Note: the PDK is modified. The flow below ran on IHP SG13G2 with a modified .lib file, in which the cells' delays, pin capacitances and power were randomly rescaled. The results are therefore not those of the original IHP SG13G2. The other PDK files (.lef, .gds, wire RC) are unchanged.

**src/rtl/issue_ctrl_pkg.sv**
```systemverilog
// Shared types for the issue controller: destination zones, FSM states and
// register-index helpers used by the pending-load scoreboard.
package issue_ctrl_pkg;

  localparam int NREG   = 32;
  localparam int REG_AW = 5;
  localparam int ZONE_W = 2;

  typedef enum logic [ZONE_W-1:0] {
    ZONE_REGFILE = 2'd0,
    ZONE_LOADQ   = 2'd1,
    ZONE_STOREQ  = 2'd2
  } zone_e;

  typedef enum logic [1:0] {
    ISSUE_ST_RUN       = 2'd0,
    ISSUE_ST_JUMP_WAIT = 2'd1,
    ISSUE_ST_TRAP      = 2'd2
  } issue_st_e;

  function automatic logic [NREG-1:0] reg_onehot(input logic [REG_AW-1:0] addr);
    return NREG'(1) << addr;
  endfunction

endpackage

```
**src/rtl/regfile_scoreboard.sv**
```systemverilog
// Pending-load scoreboard: one bit per architectural register that is waiting
// on a load write-back, plus a count of loads currently outstanding.
module regfile_scoreboard
  import issue_ctrl_pkg::*;
#(
  parameter  int C_LQ_DEPTH = 4,
  localparam int CNT_W      = $clog2(C_LQ_DEPTH + 1)
) (
  input  logic              clk_i,
  input  logic              resetb_i,
  input  logic              ld_issue_i,
  input  logic [REG_AW-1:0] ld_addr_i,
  input  logic              ld_wb_i,
  input  logic [REG_AW-1:0] wb_addr_i,
  input  logic [REG_AW-1:0] rs1_addr_i,
  input  logic [REG_AW-1:0] rs2_addr_i,
  input  logic [REG_AW-1:0] rd_addr_i,
  output logic              rs1_hit_o,
  output logic              rs2_hit_o,
  output logic              rd_hit_o,
  output logic              ld_full_o,
  output logic              ld_empty_o,
  output logic [CNT_W-1:0]  ld_cnt_o,
  output logic [NREG-1:0]   pending_o
);

  logic [NREG-1:0]  pending_q, pending_d;
  logic [CNT_W-1:0] ld_cnt_q, ld_cnt_d;
  logic [NREG-1:0]  set_mask, clr_mask;

  // Set is applied after clear so a same-register set/clear leaves the bit set;
  // bit 0 is forced low so x0 never stalls anything.
  always_comb begin
    set_mask  = ld_issue_i ? reg_onehot(ld_addr_i) : '0;
    clr_mask  = ld_wb_i    ? reg_onehot(wb_addr_i) : '0;
    pending_d = (pending_q & ~clr_mask) | set_mask;
    pending_d[0] = 1'b0;
  end

  always_comb begin
    ld_cnt_d = ld_cnt_q;
    if (ld_issue_i && !ld_wb_i) begin
      ld_cnt_d = ld_cnt_q + CNT_W'(1);
    end else if (!ld_issue_i && ld_wb_i) begin
      ld_cnt_d = ld_cnt_q - CNT_W'(1);
    end
  end

  always_ff @(posedge clk_i or negedge resetb_i) begin
    if (!resetb_i) begin
      pending_q <= '0;
      ld_cnt_q  <= '0;
    end else begin
      pending_q <= pending_d;
      ld_cnt_q  <= ld_cnt_d;
    end
  end

  assign rs1_hit_o  = pending_q[rs1_addr_i];
  assign rs2_hit_o  = pending_q[rs2_addr_i];
  assign rd_hit_o   = pending_q[rd_addr_i];
  assign ld_full_o  = (ld_cnt_q == CNT_W'(C_LQ_DEPTH));
  assign ld_empty_o = (ld_cnt_q == '0);
  assign ld_cnt_o   = ld_cnt_q;
  assign pending_o  = pending_q;

  a_ld_cnt_no_overflow: assert property (
    @(posedge clk_i) disable iff (!resetb_i)
    (ld_issue_i && !ld_wb_i) |-> (ld_cnt_q != CNT_W'(C_LQ_DEPTH))
  ) else $error("load counter overflow");

  a_ld_cnt_no_underflow: assert property (
    @(posedge clk_i) disable iff (!resetb_i)
    (ld_wb_i && !ld_issue_i) |-> (ld_cnt_q != '0)
  ) else $error("load counter underflow");

endmodule

```
**src/rtl/issue_ctrl.sv**
```systemverilog
// Issue controller: holds decoded instructions on load hazards, serialises CSR
// access and jumps, and parks illegal instructions until the trap unit acks.
module issue_ctrl
  import issue_ctrl_pkg::*;
#(
  parameter  int C_LQ_DEPTH = 4,
  localparam int CNT_W      = $clog2(C_LQ_DEPTH + 1)
) (
  input  logic              clk_i,
  input  logic              resetb_i,
  input  logic              ids_valid_i,
  output logic              ids_ready_o,
  input  logic              ins_err_i,
  input  logic              jump_i,
  input  logic [ZONE_W-1:0] zone_i,
  input  logic [REG_AW-1:0] regd_addr_i,
  input  logic              regs1_rd_i,
  input  logic [REG_AW-1:0] regs1_addr_i,
  input  logic              regs2_rd_i,
  input  logic [REG_AW-1:0] regs2_addr_i,
  input  logic              csr_rd_i,
  input  logic              csr_wr_i,
  output logic              exs_valid_o,
  input  logic              exs_ready_i,
  input  logic              lq_full_i,
  input  logic              lq_wb_valid_i,
  input  logic [REG_AW-1:0] lq_wb_addr_i,
  input  logic              jump_done_i,
  output logic              trap_o,
  input  logic              trap_ack_i,
  output issue_st_e         dbg_state_o,
  output logic [NREG-1:0]   dbg_pending_o,
  output logic [CNT_W-1:0]  dbg_ld_cnt_o
);

  // Handshake: exs_valid_o is built only from state and decoder inputs, never
  // from exs_ready_i; an instruction moves when exs_valid_o & exs_ready_i
  // (issue). ids_ready_o tells the decoder its instruction left this cycle,
  // either issued or dropped after a trap ack. Both sides are zero latency.
  issue_st_e state_q, state_d;
  logic rs1_hit, rs2_hit, rd_hit, ld_full, ld_empty;
  logic is_load, raw, waw, ldblk, csrblk, hazard;
  logic issue, drop;

  assign is_load = (zone_i == ZONE_LOADQ);
  assign raw     = (regs1_rd_i & rs1_hit) | (regs2_rd_i & rs2_hit);
  assign waw     = rd_hit;
  assign ldblk   = is_load & (lq_full_i | ld_full);
  assign csrblk  = (csr_rd_i | csr_wr_i) & ~ld_empty;
  assign hazard  = raw | waw | ldblk | csrblk;

  regfile_scoreboard #(
    .C_LQ_DEPTH (C_LQ_DEPTH)
  ) u_scoreboard (
    .clk_i      (clk_i),
    .resetb_i   (resetb_i),
    .ld_issue_i (issue & is_load),
    .ld_addr_i  (regd_addr_i),
    .ld_wb_i    (lq_wb_valid_i),
    .wb_addr_i  (lq_wb_addr_i),
    .rs1_addr_i (regs1_addr_i),
    .rs2_addr_i (regs2_addr_i),
    .rd_addr_i  (regd_addr_i),
    .rs1_hit_o  (rs1_hit),
    .rs2_hit_o  (rs2_hit),
    .rd_hit_o   (rd_hit),
    .ld_full_o  (ld_full),
    .ld_empty_o (ld_empty),
    .ld_cnt_o   (dbg_ld_cnt_o),
    .pending_o  (dbg_pending_o)
  );

  always_ff @(posedge clk_i or negedge resetb_i) begin
    if (!resetb_i) begin
      state_q <= ISSUE_ST_RUN;
    end else begin
      state_q <= state_d;
    end
  end

  always_comb begin
    state_d = state_q;
    case (state_q)
      ISSUE_ST_RUN: begin
        if (ids_valid_i && ins_err_i) begin
          state_d = ISSUE_ST_TRAP;
        end else if (issue && jump_i) begin
          state_d = ISSUE_ST_JUMP_WAIT;
        end
      end
      ISSUE_ST_JUMP_WAIT: begin
        if (jump_done_i) state_d = ISSUE_ST_RUN;
      end
      ISSUE_ST_TRAP: begin
        if (trap_ack_i) state_d = ISSUE_ST_RUN;
      end
      default: state_d = ISSUE_ST_RUN;
    endcase
  end

  always_comb begin
    exs_valid_o = 1'b0;
    trap_o      = 1'b0;
    drop        = 1'b0;
    case (state_q)
      ISSUE_ST_RUN: begin
        exs_valid_o = ids_valid_i & ~ins_err_i & ~hazard;
      end
      ISSUE_ST_TRAP: begin
        trap_o = 1'b1;
        drop   = trap_ack_i;
      end
      default: begin
        exs_valid_o = 1'b0;
      end
    endcase
  end

  assign issue       = exs_valid_o & exs_ready_i;
  assign ids_ready_o = issue | drop;
  assign dbg_state_o = state_q;

endmodule

```
**config.mk**
```make
export PLATFORM = ihp-sg13g2
export DESIGN_NAME = issue_ctrl
export DESIGN_NICKNAME = d
export VERILOG_FILES = /design/src/rtl/issue_ctrl_pkg.sv /design/src/rtl/regfile_scoreboard.sv /design/src/rtl/issue_ctrl.sv
export SDC_FILE = /design/constraint.sdc
export NUM_CORES = 1
export LEC_CHECK = 0
export BUFFER_PORTS_ARGS = -buffer_cell sg13g2_buf_2
export CORE_UTILIZATION = 40
export DETAILED_ROUTE_END_ITERATION = 7
export LIB_FILES = /design/modified/sg13g2_stdcell_typ_1p20V_25C.lib
export PLACE_DENSITY = 0.69
export SLEW_MARGIN = 30
export SYNTH_ARGS = -nofsm -noshare
export SYNTH_HDL_FRONTEND = slang
export SYNTH_SLANG_ARGS = --single-unit
export TNS_END_PERCENT = 10
```
**constraint.sdc**
```tcl
create_clock -name clk_i -period 1.3 [get_ports clk_i]
set_input_delay 0.065 -clock clk_i [delete_from_list [all_inputs] [get_ports clk_i]]
set_output_delay 0.065 -clock clk_i [all_outputs]
set_load 0.05 [all_outputs]
```
**ihp-sg13g2_excerpts/config.mk**
```make
# Some lines of ihp-sg13g2/config.mk
# The design's config.mk overrides what is set with ?=.
export DONT_USE_CELLS += \
sg13g2_lgcp_1 \
sg13g2_sighold \
sg13g2_slgcp_1 \
sg13g2_dfrbp_2
export CORE_MARGIN ?= 17.5
export PLACE_DENSITY ?= 0.65
export MIN_ROUTING_LAYER    ?= Metal2
export MAX_ROUTING_LAYER    ?= Metal5
```
**ihp-sg13g2_excerpts/tech.lef**
```lef
# Some lines of ihp-sg13g2/lef/sg13g2_tech.lef
LAYER Metal1
  TYPE ROUTING ;
  DIRECTION HORIZONTAL ;
  PITCH 0.42 ;
  WIDTH 0.16 ;
END Metal1
LAYER Metal2
  TYPE ROUTING ;
  DIRECTION VERTICAL ;
  PITCH 0.48 ;
  WIDTH 0.20 ;
END Metal2
LAYER Metal3
  TYPE ROUTING ;
  DIRECTION HORIZONTAL ;
  PITCH 0.42 ;
  WIDTH 0.20 ;
END Metal3
LAYER Metal4
  TYPE ROUTING ;
  DIRECTION VERTICAL ;
  PITCH 0.48 ;
  WIDTH 0.20 ;
END Metal4
LAYER Metal5
  TYPE ROUTING ;
  DIRECTION HORIZONTAL ;
  PITCH 0.42 ;
  WIDTH 0.20 ;
END Metal5
# Some lines of ihp-sg13g2/lef/sg13g2_stdcell.lef
SITE CoreSite
  CLASS CORE ;
  SIZE 0.48 BY 3.78 ;
END CoreSite
```
**ihp-sg13g2_excerpts/setRC.tcl**
```tcl
# Some lines of ihp-sg13g2/setRC.tcl
# kohm/um and pF/um, for estimates until the routed wires are extracted.
set_layer_rc -layer Metal2 -resistance 2.53519E-03 -capacitance 1.69121E-04
set_layer_rc -layer Metal3 -resistance 1.54329E-03 -capacitance 1.82832E-04
set_layer_rc -layer Metal4 -resistance 6.31424E-04 -capacitance 1.66454E-04
set_layer_rc -layer Metal5 -resistance 6.84051E-04 -capacitance 8.57431E-05
set_wire_rc -signal -resistance 2.07259E-03 -capacitance 1.73072E-04
set_wire_rc -clock -resistance 2.48603E-03 -capacitance 1.44812E-04
```
**ihp-sg13g2_excerpts/modified/cells.lib**
```liberty
/* modified .lib (not the original values) */
/* Excerpt of the modified library that the flow read. It holds, for a selection of cell families,
   the type with the most instances after synthesis of run 1. It also covers part of the worst setup
   path after synthesis of run 1. Some of that path's arcs have their delay table, with only the
   index points near the path's slews and loads. Further tables are examples, with their first few
   index points only. Everything else is left out. */
/* /design/modified/sg13g2_stdcell_typ_1p20V_25C.lib (modified) */
library (sg13g2_stdcell_typ_1p20V_25C) {
  delay_model : table_lookup;
  capacitive_load_unit (1,pf);
  leakage_power_unit : "1pW";
  time_unit : "1ns";
  voltage_unit : "1V";
  nom_voltage : 1.2;
  power_lut_template (POWER_7x7ds1) {
    variable_1 : input_transition_time;
    variable_2 : total_output_net_capacitance;
  }
  lu_table_template (TIMING_DELAY_7x7ds1) {
    variable_1 : input_net_transition;
    variable_2 : total_output_net_capacitance;
  }
  power_lut_template (passive_POWER_7x1ds1) {
    variable_1 : input_transition_time;
  }
  cell (sg13g2_a21oi_1) {
    area : 9.072;
    cell_leakage_power : 174.005;
    pin (Y) {
      direction : "output";
      function : "!((A1*A2)+B1)";
      max_capacitance : 0.3;
      timing () {
        related_pin : "A2";
        timing_sense : negative_unate;
        timing_type : combinational;
        cell_rise (TIMING_DELAY_7x7ds1) {
          index_1 ("0.0186, 0.0966");
          index_2 ("0.001, 0.0234, 0.039");
          values ( \
            "0.0296706, 0.100684, 0.149471", \
            "0.0448872, 0.118604, 0.167467" \
          );
        }
      }
    }
    pin (A1) {
      direction : "input";
      capacitance : 0.0030742;
      rise_capacitance : 0.00304564;
      fall_capacitance : 0.00310276;
    }
    pin (A2) {
      direction : "input";
      capacitance : 0.00311048;
      rise_capacitance : 0.00315774;
      fall_capacitance : 0.00306322;
    }
    pin (B1) {
      direction : "input";
      capacitance : 0.00293586;
      rise_capacitance : 0.00300778;
      fall_capacitance : 0.00286395;
    }
  }
  cell (sg13g2_and2_1) {
    area : 9.072;
    cell_leakage_power : 148.619;
    pin (X) {
      direction : "output";
      function : "(A*B)";
      max_capacitance : 0.3;
      timing () {
        related_pin : "A";
        timing_sense : positive_unate;
        timing_type : combinational;
        cell_rise (TIMING_DELAY_7x7ds1) {
          index_1 ("0.0186, 0.0966");
          index_2 ("0.001, 0.0234, 0.039");
          values ( \
            "0.0450823, 0.0918558, 0.121574", \
            "0.0669713, 0.114407, 0.144073" \
          );
        }
      }
    }
    pin (A) {
      direction : "input";
      capacitance : 0.00172894;
      rise_capacitance : 0.00173017;
      fall_capacitance : 0.0017277;
    }
    pin (B) {
      direction : "input";
      capacitance : 0.00172456;
      rise_capacitance : 0.00176086;
      fall_capacitance : 0.00168826;
    }
  }
  cell (sg13g2_buf_2) {
    area : 9.072;
    pin (X) {
      direction : "output";
      function : "A";
      max_capacitance : 0.6;
      timing () {
        related_pin : "A";
        timing_sense : positive_unate;
        timing_type : combinational;
        cell_rise (TIMING_DELAY_7x7ds1) {
          index_1 ("0.0186, 0.0966");
          index_2 ("0.001, 0.0468");
          values ( \
            "0.0280342, 0.063101", \
            "0.0467542, 0.0823615" \
          );
        }
      }
    }
    pin (A) {
      direction : "input";
      capacitance : 0.00254068;
      rise_capacitance : 0.00258311;
      fall_capacitance : 0.00249825;
    }
  }
  cell (sg13g2_buf_4) {
    area : 14.5152;
    cell_leakage_power : 782.661;
    pin (X) {
      direction : "output";
      function : "A";
      max_capacitance : 1.2;
    }
    pin (A) {
      direction : "input";
      capacitance : 0.00359109;
      rise_capacitance : 0.00374342;
      fall_capacitance : 0.00343876;
    }
  }
  cell (sg13g2_dfrbpq_1) {
    area : 48.9888;
    cell_leakage_power : 750.459;
    pin (Q) {
      direction : "output";
      function : "IQ";
      max_capacitance : 0.3;
      timing () {
        related_pin : "CLK";
        timing_sense : non_unate;
        timing_type : rising_edge;
        cell_rise (TIMING_DELAY_7x7ds1) {
          index_1 ("0.0186, 0.0966, 0.174");
          index_2 ("0.0648, 0.108, 0.18");
          values ( \
            "0.20878, 0.282896, 0.406386", \
            "0.232281, 0.306446, 0.430014", \
            "0.248107, 0.322249, 0.445768" \
          );
        }
      }
    }
    pin (CLK) {
      direction : "input";
      capacitance : 0.00279738;
      rise_capacitance : 0.00299904;
      fall_capacitance : 0.0025621;
      internal_power () {
        rise_power (passive_POWER_7x1ds1) {
          index_1 ("0.0186, 0.0966");
          values ( \
            "0.0176749, 0.0170568" \
          );
        }
      }
    }
    pin (D) {
      direction : "input";
      capacitance : 0.00143382;
      rise_capacitance : 0.00142363;
      fall_capacitance : 0.00144402;
    }
    pin (RESET_B) {
      direction : "input";
      capacitance : 0.00513753;
      rise_capacitance : 0.00514756;
      fall_capacitance : 0.00512916;
    }
    ff (IQ,IQN) {
      clear : "RESET_B'";
      clocked_on : "CLK";
      next_state : "D";
    }
  }
  cell (sg13g2_inv_1) {
    area : 5.4432;
    cell_leakage_power : 71.1936;
    pin (Y) {
      direction : "output";
      function : "!(A)";
      max_capacitance : 0.3;
      timing () {
        related_pin : "A";
        timing_sense : negative_unate;
        timing_type : combinational;
        cell_rise (TIMING_DELAY_7x7ds1) {
          index_1 ("0.0186, 0.0966, 0.174");
          index_2 ("0.001, 0.0234");
          values ( \
            "0.0129558, 0.053485", \
            "0.025095, 0.0802488", \
            "0.0311594, 0.101449" \
          );
        }
      }
    }
    pin (A) {
      direction : "input";
      capacitance : 0.00226529;
      rise_capacitance : 0.00230617;
      fall_capacitance : 0.00222441;
    }
  }
  cell (sg13g2_mux4_1) {
    area : 38.1024;
    cell_leakage_power : 957.849;
    pin (X) {
      direction : "output";
      function : "(A0*(!S0*!S1))+(A1*(S0*!S1))+(A2*(!S0*S1))+(A3*(S0*S1))";
      max_capacitance : 0.3;
      timing () {
        related_pin : "A0";
        timing_sense : positive_unate;
        timing_type : combinational;
        cell_rise (TIMING_DELAY_7x7ds1) {
          index_1 ("0.0186, 0.0966, 0.174");
          index_2 ("0.001, 0.0234");
          values ( \
            "0.0797459, 0.125962", \
            "0.0988587, 0.145153", \
            "0.114842, 0.161685" \
          );
        }
      }
      internal_power () {
        related_pin : "S1";
        rise_power (POWER_7x7ds1) {
          index_1 ("0.0186, 0.0966, 0.174");
          index_2 ("0.001, 0.0234, 0.039");
          values ( \
            "0.00706465, 0.00734889, 0.0073923", \
            "0.00734338, 0.00768766, 0.00771027", \
            "0.00760173, 0.00786212, 0.00793052" \
          );
        }
      }
    }
    pin (A0) {
      direction : "input";
      capacitance : 0.00250416;
      rise_capacitance : 0.00254329;
      fall_capacitance : 0.00246503;
    }
    pin (A1) {
      direction : "input";
      capacitance : 0.00248377;
      rise_capacitance : 0.0025205;
      fall_capacitance : 0.00244705;
    }
    pin (A2) {
      direction : "input";
      capacitance : 0.00250295;
      rise_capacitance : 0.00254052;
      fall_capacitance : 0.00246537;
    }
    pin (A3) {
      direction : "input";
      capacitance : 0.00255853;
      rise_capacitance : 0.00259505;
      fall_capacitance : 0.002522;
    }
    pin (S0) {
      direction : "input";
      capacitance : 0.0074239;
      rise_capacitance : 0.00884759;
      fall_capacitance : 0.00600021;
    }
    pin (S1) {
      direction : "input";
      capacitance : 0.00451624;
      rise_capacitance : 0.00456597;
      fall_capacitance : 0.00446652;
    }
  }
  cell (sg13g2_nand2_1) {
    area : 7.2576;
    cell_leakage_power : 158.429;
    pin (Y) {
      direction : "output";
      function : "!(A*B)";
      max_capacitance : 0.3;
      timing () {
        related_pin : "B";
        timing_sense : negative_unate;
        timing_type : combinational;
        cell_fall (TIMING_DELAY_7x7ds1) {
          index_1 ("0.0186, 0.0966");
          index_2 ("0.001, 0.0234");
          values ( \
            "0.0326066, 0.119203", \
            "0.0555158, 0.153506" \
          );
        }
      }
    }
    pin (A) {
      direction : "input";
      capacitance : 0.00245304;
      rise_capacitance : 0.00248849;
      fall_capacitance : 0.00241759;
    }
    pin (B) {
      direction : "input";
      capacitance : 0.0025314;
      rise_capacitance : 0.00263163;
      fall_capacitance : 0.00243117;
    }
  }
  cell (sg13g2_nand2b_1) {
    area : 9.072;
    pin (Y) {
      direction : "output";
      function : "!(!A_N*B)";
      max_capacitance : 0.3;
      timing () {
        related_pin : "A_N";
        timing_sense : positive_unate;
        timing_type : combinational;
        cell_rise (TIMING_DELAY_7x7ds1) {
          index_1 ("0.0186, 0.0966");
          index_2 ("0.001, 0.0234");
          values ( \
            "0.0484436, 0.109334", \
            "0.0794602, 0.140881" \
          );
        }
      }
    }
    pin (A_N) {
      direction : "input";
      capacitance : 0.00190585;
      rise_capacitance : 0.00193129;
      fall_capacitance : 0.00188042;
    }
    pin (B) {
      direction : "input";
      capacitance : 0.00257156;
      rise_capacitance : 0.00267215;
      fall_capacitance : 0.00247098;
    }
  }
  cell (sg13g2_nor2b_1) {
    area : 9.072;
    cell_leakage_power : 166.73;
    pin (Y) {
      direction : "output";
      function : "!(A+!B_N)";
      max_capacitance : 0.3;
    }
    pin (A) {
      direction : "input";
      capacitance : 0.00204644;
      rise_capacitance : 0.00209817;
      fall_capacitance : 0.00199471;
    }
    pin (B_N) {
      direction : "input";
      capacitance : 0.00158615;
      rise_capacitance : 0.00160729;
      fall_capacitance : 0.00156502;
    }
  }
  cell (sg13g2_nor4_2) {
    area : 21.7728;
    pin (Y) {
      direction : "output";
      function : "!(A+B+C+D)";
      max_capacitance : 0.6;
      timing () {
        related_pin : "C";
        timing_sense : negative_unate;
        timing_type : combinational;
        cell_rise (TIMING_DELAY_7x7ds1) {
          index_1 ("0.0186, 0.0966, 0.174");
          index_2 ("0.001, 0.0468");
          values ( \
            "0.0832555, 0.33352", \
            "0.1048, 0.357292", \
            "0.119283, 0.379394" \
          );
        }
      }
    }
    pin (A) {
      direction : "input";
      capacitance : 0.00403122;
      rise_capacitance : 0.00398464;
      fall_capacitance : 0.00407778;
    }
    pin (B) {
      direction : "input";
      capacitance : 0.00400201;
      rise_capacitance : 0.00398987;
      fall_capacitance : 0.00401415;
    }
    pin (C) {
      direction : "input";
      capacitance : 0.00397044;
      rise_capacitance : 0.0039901;
      fall_capacitance : 0.00395078;
    }
    pin (D) {
      direction : "input";
      capacitance : 0.00387378;
      rise_capacitance : 0.00400308;
      fall_capacitance : 0.00374448;
    }
  }
  cell (sg13g2_o21ai_1) {
    area : 9.072;
    cell_leakage_power : 245.682;
    pin (Y) {
      direction : "output";
      function : "!((A1+A2)*B1)";
      max_capacitance : 0.3;
      timing () {
        related_pin : "A2";
        timing_sense : negative_unate;
        timing_type : combinational;
        cell_rise (TIMING_DELAY_7x7ds1) {
          index_1 ("0.0186, 0.0966, 0.174");
          index_2 ("0.039, 0.0648, 0.108");
          values ( \
            "0.262226, 0.405897, 0.645776", \
            "0.29137, 0.435137, 0.675568", \
            "0.319915, 0.463714, 0.704139" \
          );
        }
      }
      internal_power () {
        related_pin : "B1";
        rise_power (POWER_7x7ds1) {
          index_1 ("0.0186, 0.0966");
          index_2 ("0.001, 0.0234, 0.039");
          values ( \
            "0.00281361, 0.00366683, 0.00365417", \
            "0.00255881, 0.0032747, 0.00333945" \
          );
        }
      }
    }
    pin (A1) {
      direction : "input";
      capacitance : 0.00316926;
      rise_capacitance : 0.00325633;
      fall_capacitance : 0.00308218;
    }
    pin (A2) {
      direction : "input";
      capacitance : 0.00314016;
      rise_capacitance : 0.00331589;
      fall_capacitance : 0.00296444;
    }
    pin (B1) {
      direction : "input";
      capacitance : 0.00301705;
      rise_capacitance : 0.00310164;
      fall_capacitance : 0.00293246;
    }
  }
  cell (sg13g2_or3_1) {
    area : 12.7008;
    cell_leakage_power : 236.531;
    pin (X) {
      direction : "output";
      function : "(A+B+C)";
      max_capacitance : 0.3;
      timing () {
        related_pin : "A";
        timing_sense : positive_unate;
        timing_type : combinational;
        cell_rise (TIMING_DELAY_7x7ds1) {
          index_1 ("0.0186, 0.0966");
          index_2 ("0.001, 0.0234, 0.039");
          values ( \
            "0.0626197, 0.128231, 0.17063", \
            "0.102279, 0.168273, 0.210633" \
          );
        }
      }
    }
    pin (A) {
      direction : "input";
      capacitance : 0.00179002;
      rise_capacitance : 0.00179732;
      fall_capacitance : 0.00178273;
    }
    pin (B) {
      direction : "input";
      capacitance : 0.00174406;
      rise_capacitance : 0.00176942;
      fall_capacitance : 0.00171871;
    }
    pin (C) {
      direction : "input";
      capacitance : 0.00165813;
      rise_capacitance : 0.00172458;
      fall_capacitance : 0.00159168;
    }
  }
  cell (sg13g2_tielo) {
    area : 7.2576;
    cell_leakage_power : 85.0366;
    pin (L_LO) {
      direction : "output";
      function : "0";
    }
  }
  cell (sg13g2_xnor2_1) {
    area : 14.5152;
    cell_leakage_power : 231.773;
    pin (Y) {
      direction : "output";
      function : "!(A^B)";
      max_capacitance : 0.3;
      timing () {
        related_pin : "A";
        timing_sense : non_unate;
        timing_type : combinational;
        cell_rise (TIMING_DELAY_7x7ds1) {
          index_1 ("0.0186, 0.0966");
          index_2 ("0.001, 0.0234");
          values ( \
            "0.0348135, 0.119306", \
            "0.0524402, 0.139893" \
          );
        }
      }
    }
    pin (A) {
      direction : "input";
      capacitance : 0.00387904;
      rise_capacitance : 0.00390194;
      fall_capacitance : 0.00385613;
    }
    pin (B) {
      direction : "input";
      capacitance : 0.00351093;
      rise_capacitance : 0.00352563;
      fall_capacitance : 0.00349624;
    }
  }
}
```
Results with the modified .lib:
# Use of the excerpt's cells after synthesis of run 1
# synth_cell_usage
cell_type,count,total_area_um2
o21ai_1,69,626.0
dfrbpq_1,36,1763.6
nand2_1,24,174.2
mux4_1,19,723.9
nand2b_1,16,145.2
nor2b_1,15,136.1
buf_4,8,116.1
a21oi_1,7,63.5
buf_2,7,63.5
inv_1,7,38.1
and2_1,6,54.4
or3_1,2,25.4
nor4_2,1,21.8
xnor2_1,1,14.5
tielo,1,7.3
other types (17),70,907.2
all cells,289,4880.7

# Cell delays on the worst setup path before layout of run 1
# Ideal clock, no wire load.
# synth_path_start
path_type,reg2out
launch_clock_arrival_ns,0.0000
# synth_path_arcs
cell_type,pins,edge_in_out,input_transition_ns,fanout,load_pF,cell_delay_ns
dfrbpq_1,CLK -> Q,rise -> rise,0.0000,7,0.0674,0.2077
nor2_2,A -> Y,rise -> fall,0.1733,4,0.0110,0.0802
a21oi_1,A2 -> Y,fall -> rise,0.0525,1,0.0019,0.0393
nand2b_1,A_N -> Y,rise -> rise,0.0250,1,0.0026,0.0555
nand4_1,D -> Y,rise -> fall,0.0258,1,0.0040,0.1012
nor4_2,C -> Y,fall -> rise,0.0833,1,0.0026,0.1098
buf_2,A -> X,rise -> rise,0.0816,10,0.0284,0.0644
nand2_1,B -> Y,rise -> fall,0.0348,3,0.0083,0.0662
o21ai_1,A2 -> Y,fall -> rise,0.0553,1,0.0500,0.3372
# synth_path_end
arrival_time_ns,1.0615
required_time_ns,1.2350
path_slack_ns,0.1735

Results with the modified .lib:
==> impl_metrics.env, run 1 <==
export IMPL_hpwl_um=9771
export IMPL_ys_types=32
export IMPL_synth_warnings=1
export IMPL_crit_type="register to output pin"
export IMPL_grt_first_pass_wirelength_um=18100
export IMPL_postSynthCellCount=289
export IMPL_antenna_found_initial=0
export IMPL_synth_ff_type="dfrbpq_1"
export IMPL_start_util=0.4195
export IMPL_place_area_sq_um=5405
export IMPL_stdcell_count=373
export IMPL_syn2layout_area_growth_pct=14.16
export IMPL_timing_fmax_mhz=867.0
export IMPL_syn_nets=325
export IMPL_fin_setup_tns_ps=0
export IMPL_vias=2506
export IMPL_grt_pass1_vias=2488
export IMPL_postCtsSetupBuffers=0
export IMPL_antenna_cells=0
export IMPL_synth_avg_cell_area_sq_um=16.89
export IMPL_dieArea_sq_um=21160
export IMPL_cp_end_kind="output pin"
export IMPL_coreArea_sq_um=11630
export IMPL_final_cell_area_sq_um=5572
export IMPL_grt_max_degree=9
export IMPL_skew_ps=6.944
export IMPL_cts_max_level=3
export IMPL_cts_tree="built"
export IMPL_path_max_fanout=8
export IMPL_gp_congestion=0.5339
export IMPL_die_width_um=145.5
export IMPL_maxCapViolations=0
export IMPL_clk_path_buf_depth=2
export IMPL_cts_num_sinks=36
export IMPL_ir_drop_mv=5.690
export IMPL_power_leakage_nw=620.1
export IMPL_rsz0062_at_grt="false"
export IMPL_synth_seq_cells=36
export IMPL_power_total_w=0.003862
export IMPL_startpoint="dbg_state_o[1]"
export IMPL_drtAntennaViolNets=0
export IMPL_layout_nets=407
export IMPL_hold_violations=0
export IMPL_rows=28
export IMPL_initialDrtViolationCount=120
export IMPL_drv_fanout=0
export IMPL_final_cell_mix="buf_2, o21ai_1, dfrbpq_1"
export IMPL_hold_path_class="input port to asynchronous set/reset pin"
export IMPL_grt_ovfl_total=0
export IMPL_wire_per_inst_um=32.31
export IMPL_pin_count=76
export IMPL_clk_pin_slew_ps=20
export IMPL_root_buffer="buf_4"
export IMPL_grt_util_all_layers=0.07781
export IMPL_crit_arrival_ps=1090
export IMPL_power_density_nw_per_um2=693.0
export IMPL_cts_buffers=9
export IMPL_syn_area_sq_um=4881
export IMPL_finalSetupViolCount=0
export IMPL_required_ps=1240
export IMPL_finalMaxSlewViolations=0
export IMPL_dr_pass1_iters=4
export IMPL_cts_repair_resized=0
export IMPL_relSlewSlack=0.8289
export IMPL_cts_hold_buf=0
export IMPL_placed_cells=360
export IMPL_tightest_slew_ps=429.0
export IMPL_num_tap_cells=0
export IMPL_layout_commonest_cell="buf_2"
export IMPL_layout_drive_gt1_share=0.2413
export IMPL_status="finished clean"
export IMPL_die_y_um=145.5
export IMPL_fin_ws_ps=146.6
export IMPL_drcViolationCount=0
export IMPL_via_per_inst=6.718
export IMPL_period_share=0.8873
export IMPL_routed_wl_um=12050
export IMPL_synth_seq_area_share=0.3613
export IMPL_min_period_ps=1153
export IMPL_insertion_delay_ps=110
export IMPL_r2r_start="dbg_state_o[1]"
export IMPL_post_place_ws_ps=200.8
export IMPL_cp_start_kind="register"
export IMPL_portBuffers=74
-- stage by stage --
stage,utilization,hold WS [ps]
4_1_cts,0.4789,63.77
3_5_place_dp,0.4646,160.6
6_report,0.4789,71.98
2_1_floorplan,-,125.1
3_3_place_gp,0.4646,157.9
5_1_grt,0.4789,58.96
-- path summary, 6_finish.rpt --
kind                            slack [ps]                          to  depth (start not counted)
worst max-delay path                   150                 ids_ready_o                          7
worst min-delay path                    70              dbg_state_o[1]                          1
worst max register to register         230  u_scoreboard.pending_o[22]                          7
worst min register to register         160              dbg_state_o[1]                          1
max in group asynchronous              920  u_scoreboard.pending_o[27]                          4
min in group clk_i                      80              dbg_state_o[1]                          3
-- flip-flops by register name, indices dropped and copies added, names as in the netlist --
signal,count
u_scoreboard.ld_cnt_o,3
u_scoreboard.pending_o,31
dbg_state_o,2
-- worst max-delay path, cell delays in order (launching register included) --
cell	delay, ps
dfrbpq_1	130
nor4_1	210
nand4_1	140
nor4_2	170
buf_1	90
nand2_1	80
o21ai_1	80
buf_2	80
-- layer usage --
layer | global-route usage | vias to the layer above | wire length, um
Metal3 | 0.1293 | 88 | 5731
Metal2 | 0.1890 | 1144 | 5860
Metal1 | - | 1274 | -
Metal5 | 0 | - | 0
Metal4 | 0 | 0 | 458
-- kinds of logic after synthesis --
kind of cell | count (synthesis) | share of synthesized area
buffers and inverters | 28 | 0.06468
other | 1 | 0.001487
AOI/OAI and AO/OA | 84 | 0.1639
xor gates and xnor gates | 2 | 0.005948
DFF | 36 | 0.3613
and+or+nand+nor | 100 | 0.1836
muxes | 38 | 0.2190
-- power breakdown --
| group | internal, W | switching (W) |
|---|---|---|
| logic | 0.000296 | 0.000303 |
| registers | 0.00252 | 0.0000510 |
| clock network | 0.000415 | 0.000272 |
-- cells in the mapped netlist, types with 4 or more instances --
master | number | area, sq um
inv_1 | 7 | 38.10
nor2b_1 | 15 | 136.1
a21oi_1 | 7 | 63.50
o21ai_1 | 69 | 626.0
buf_1 | 4 | 29.03
mux2_1 | 19 | 344.7
nand4_1 | 4 | 43.55
nand3_1 | 10 | 90.72
buf_4 | 8 | 116.1
a221oi_1 | 5 | 72.58
dfrbpq_1 | 36 | 1764
and2_1 | 6 | 54.43
nand2_1 | 24 | 174.2
mux4_1 | 19 | 723.9
nand2b_1 | 16 | 145.2
nor2_1 | 9 | 65.32
buf_2 | 7 | 63.50
-- layout make-up --
cell class,count,area [sq um]
fill,713,6062
tie,1,7.258
timing repair buffer,92,802.0
clock buffer,13,166.9
multi-input combinational,224,2794
inverter,7,38.10
sequential,36,1764
Note: power is estimated with default switching activity, not from simulation.
==> run 2: changes to the inputs <==
Settings changed: CTS_BUF_LIST from default to sg13g2_buf_4.
Results with the modified .lib:
==> impl_metrics.env, run 2 (synthesis gave the netlist of run 1 again) <==
export IMPL_antenna_cells=0
export IMPL_maxCapViolations=0
export IMPL_vias=2509
export IMPL_fin_ws_ps=132.9
export IMPL_cts_hold_buf=0
export IMPL_crit_type="register to output pin"
export IMPL_die_y_um=145.5
export IMPL_pin_count=76
export IMPL_crit_arrival_ps=1100
export IMPL_hold_path_class="input port to asynchronous set/reset pin"
export IMPL_dr_pass1_iters=4
export IMPL_clk_path_buf_depth=2
export IMPL_antenna_found_initial=0
export IMPL_root_buffer="buf_4"
export IMPL_grt_pass1_vias=2484
export IMPL_postCtsSetupBuffers=0
export IMPL_post_place_ws_ps=200.8
export IMPL_cts_repair_resized=0
export IMPL_grt_first_pass_wirelength_um=18090
export IMPL_dieArea_sq_um=21160
export IMPL_dr_max_layer_used="Metal4"
export IMPL_drtAntennaViolNets=0
export IMPL_relSlewSlack=0.8276
export IMPL_grt_ovfl_total=0
export IMPL_cts_max_level=3
export IMPL_skew_ps=5.522
export IMPL_layout_nets=407
export IMPL_power_leakage_nw=621.0
export IMPL_initialDrtViolationCount=130
export IMPL_period_share=0.8978
export IMPL_path_max_fanout=8
export IMPL_hold_violations=0
export IMPL_postLayoutCoreUtil=0.4777
export IMPL_cp_start_kind="register"
export IMPL_die_width_um=145.5
export IMPL_finalMaxSlewViolations=0
export IMPL_drcViolationCount=0
export IMPL_grt_max_degree=9
export IMPL_layout_commonest_cell="buf_2"
export IMPL_tightest_slew_ps=432.3
export IMPL_ir_drop_mv=5.073
export IMPL_rsz0062_at_grt="false"
export IMPL_grt_util_all_layers=0.07777
export IMPL_portBuffers=74
export IMPL_fillers=713
export IMPL_clk_pin_slew_ps=20
export IMPL_cts_num_sinks=36
export IMPL_wl_metal3_um=5754
export IMPL_cts_tree="built"
export IMPL_routed_wl_um=12060
export IMPL_wire_per_inst_um=32.32
export IMPL_cp_end_kind="output pin"
export IMPL_r2r_cells=7
export IMPL_r2r_setup_slack_ps=220
export IMPL_cts_buffers=9
export IMPL_drt_metal2_wl_um=5837
export IMPL_timing_fmax_mhz=856.8
export IMPL_layout_drive_gt1_share=0.2306
export IMPL_start_util=0.4195
export IMPL_fin_setup_tns_ps=0
export IMPL_insertion_delay_ps=110
export IMPL_final_cell_mix="buf_2, o21ai_1, dfrbpq_1"
export IMPL_status="finished clean"
export IMPL_finalSetupViolCount=0
export IMPL_wl_metal4_um=464
export IMPL_min_period_ps=1167
export IMPL_hpwl_um=9771
export IMPL_hold_worst_slack_ps=71.74
export IMPL_coreArea_sq_um=11630
export IMPL_power_density_nw_per_um2=682.2
export IMPL_via_per_inst=6.727
export IMPL_largest_register_ffs=31
export IMPL_rows=28
export IMPL_syn2layout_area_growth_pct=13.87
export IMPL_drv_fanout=0
export IMPL_num_tap_cells=0
export IMPL_required_ps=1240
export IMPL_gp_congestion=0.5339
[run 2: path summary, 6_finish.rpt]
path,startpoint,to
worst max-delay path,dbg_state_o[1],ids_ready_o
worst min-delay path,resetb_i,dbg_state_o[1]
worst max register to register,dbg_state_o[1],u_scoreboard.pending_o[22]
worst min register to register,dbg_state_o[0],dbg_state_o[1]
max in group asynchronous,resetb_i,u_scoreboard.pending_o[27]
min in group clk_i,ids_valid_i,dbg_state_o[1]
[run 2: critical path: stages (launching register included)]
cell	delay, ps
dfrbpq_1	130
nor4_1	220
nand4_1	150
nor4_2	170
buf_1	100
nand2_1	80
o21ai_1	80
buf_2	80
[run 2: final cells by class]
cell class                      instances  area, sq um  area share
Inverter                                7        38.10    0.006856
Timing Repair Buffer                   92        802.0      0.1443
Multi-Input combinational cell        224         2794      0.5028
Clock buffer                            9        130.6     0.02351
Clock inverter                          4        21.77    0.003918
Sequential cell                        36         1764      0.3173
Tie cell                                1        7.258    0.001306
[run 2: metal layers]
metal,global-route usage,vias to the layer above
Metal1,-,1271
Metal2,0.1886,1173
Metal3,0.1295,65
Metal4,0,0
Metal5,0,-
[run 2: per-stage QoR]
stage / instance area [sq um] / total power, W / instances
after floorplan: 4881 / 0.003013 / 289
after global placement: 5405 / 0.003180 / 360
after detailed placement: 5405 / 0.003189 / 360
after CTS: 5558 / 0.003807 / 373
after global routing: 5558 / 0.003903 / 373
final: 5558 / 0.003791 / 373
[run 2: where the power goes]
part / internal [W] / total [W] / switching (W)
Sequential: 0.00252 / 0.00257 / 0.0000501
Combinational: 0.000296 / 0.000599 / 0.000303
Clock: 0.000347 / 0.000617 / 0.000270
==> run 3: changes to the inputs <==
Settings changed: CORE_UTILIZATION 40 to 30, PLACE_DENSITY 0.69 to 0.56, SKIP_LAST_GASP from default to 1.
Results with the modified .lib:
==> impl_metrics.env, run 3 (synthesis gave the netlist of run 1 again) <==
export IMPL_fin_setup_tns_ps=0
export IMPL_vias=2590
export IMPL_crit_arrival_ps=1090
export IMPL_wl_metal4_um=346
export IMPL_finalSetupViolCount=0
export IMPL_root_buffer="buf_4"
export IMPL_cts_hold_buf=0
export IMPL_wire_per_inst_um=34.36
export IMPL_power_density_nw_per_um2=675.6
export IMPL_portBuffers=74
export IMPL_grt_ovfl_total=0
export IMPL_routed_wl_um=13020
export IMPL_layout_drive_gt1_share=0.2269
export IMPL_drtAntennaViolNets=0
export IMPL_postLayoutCoreUtil=0.3530
export IMPL_skew_ps=2.836
export IMPL_timing_fmax_mhz=868.8
export IMPL_path_max_fanout=8
export IMPL_cp_end_kind="output pin"
export IMPL_period_share=0.8854
export IMPL_tightest_slew_ps=389.9
export IMPL_layout_commonest_cell="buf_2"
export IMPL_crit_type="register to output pin"
export IMPL_clk_path_buf_depth=2
export IMPL_relSlewSlack=0.8445
export IMPL_dieArea_sq_um=26420
export IMPL_drv_fanout=0
export IMPL_rsz0062_at_grt="false"
export IMPL_hpwl_um=10790
export IMPL_postCtsSetupBuffers=0
export IMPL_drt_metal2_wl_um=6396
export IMPL_cts_num_sinks=36
export IMPL_power_leakage_nw=998.3
export IMPL_cts_tree="built"
export IMPL_num_tap_cells=0
export IMPL_cp_start_kind="register"
export IMPL_die_y_um=162.6
export IMPL_cts_max_level=3
export IMPL_final_cell_mix="buf_2, o21ai_1, dfrbpq_1"
export IMPL_hold_violations=0
export IMPL_via_per_inst=6.834
export IMPL_clk_pin_slew_ps=20
export IMPL_wl_metal3_um=6276
export IMPL_largest_register_ffs=31
export IMPL_power_total_w=0.003784
export IMPL_syn2layout_area_growth_pct=14.76
export IMPL_status="finished clean"
export IMPL_grt_pass1_vias=2681
export IMPL_ir_drop_mv=6.831
export IMPL_coreArea_sq_um=15870
export IMPL_dr_max_layer_used="Metal5"
export IMPL_pin_count=76
export IMPL_dr_pass1_iters=4
export IMPL_finalMaxSlewViolations=0
export IMPL_insertion_delay_ps=100
export IMPL_die_width_um=162.6
export IMPL_maxCapViolations=0
export IMPL_grt_max_degree=9
export IMPL_grt_first_pass_wirelength_um=19200
export IMPL_rows=33
export IMPL_gp_congestion=0.5139
export IMPL_start_util=0.3076
export IMPL_initialDrtViolationCount=134
export IMPL_drcViolationCount=0
export IMPL_antenna_cells=0
export IMPL_grt_util_all_layers=0.06573
export IMPL_cts_repair_resized=0
export IMPL_required_ps=1240
export IMPL_hold_path_class="input port to asynchronous set/reset pin"
export IMPL_antenna_found_initial=0
export IMPL_min_period_ps=1151
export IMPL_layout_nets=413
export IMPL_cts_buffers=9
## run 3: changes by cell type in the layout (fill, tap and decap cells not counted), sizes merged
cell  previous run  this run
buf            101       107
## run 3: path summary, 6_finish.rpt
path / start / to / slack (ps) / cells after the start
worst max-delay path: u_scoreboard.pending_o[28] / ids_ready_o / 150 / 10
worst min-delay path: resetb_i / dbg_state_o[1] / 80 / 1
worst max register to register: u_scoreboard.pending_o[30] / u_scoreboard.pending_o[31] / 180 / 9
worst min register to register: dbg_state_o[0] / dbg_state_o[1] / 170 / 1
max in group asynchronous: resetb_i / u_scoreboard.pending_o[24] / 920 / 4
min in group clk_i: ids_valid_i / dbg_state_o[1] / 80 / 3
## run 3: layout make-up
class	instances	area, sq um
clock buffers	9	130.6
flip-flops and latches	36	1764
multi-input cells	224	2794
repair buffers	98	845.5
clock inverters	4	21.77
tie cells	1	7.258
fillers	1076	10270
inverters	7	38.10
## run 3: critical path: stages (launching register included)
cell and delay [ps]:
dfrbpq_1 110, buf_1 60, mux2_1 70, mux4_1 120
o21ai_1 80, a221oi_1 40, nor4_2 170, buf_1 100
nand2_1 90, o21ai_1 80, buf_2 80
## run 3: through the flow
step / instances / hold slack (ps) / setup WS [ps] / area [sq um]
after floorplan: 289 / 125.1 / 173.5 / 4881
after global placement: 366 / 158.0 / 129.1 / 5449
after detailed placement: 366 / 163.5 / 115.6 / 5449
after CTS: 379 / 70.22 / 142.2 / 5601
after global routing: 379 / 68.83 / 52.36 / 5601
final: 379 / 75.74 / 149.0 / 5601
## run 3: power breakdown
part,internal (W),switching [W]
Sequential,0.00252,0.0000469
Clock,0.000346,0.000263
Combinational,0.000298,0.000304
Total,0.00317,0.000614
## run 3: per-layer routing
metal | global-route usage | up-vias
Metal3 | 0.1111 | 56
Metal2 | 0.1563 | 1247
Metal5 | 0 | -
Metal1 | - | 1285
Metal4 | 0 | 2
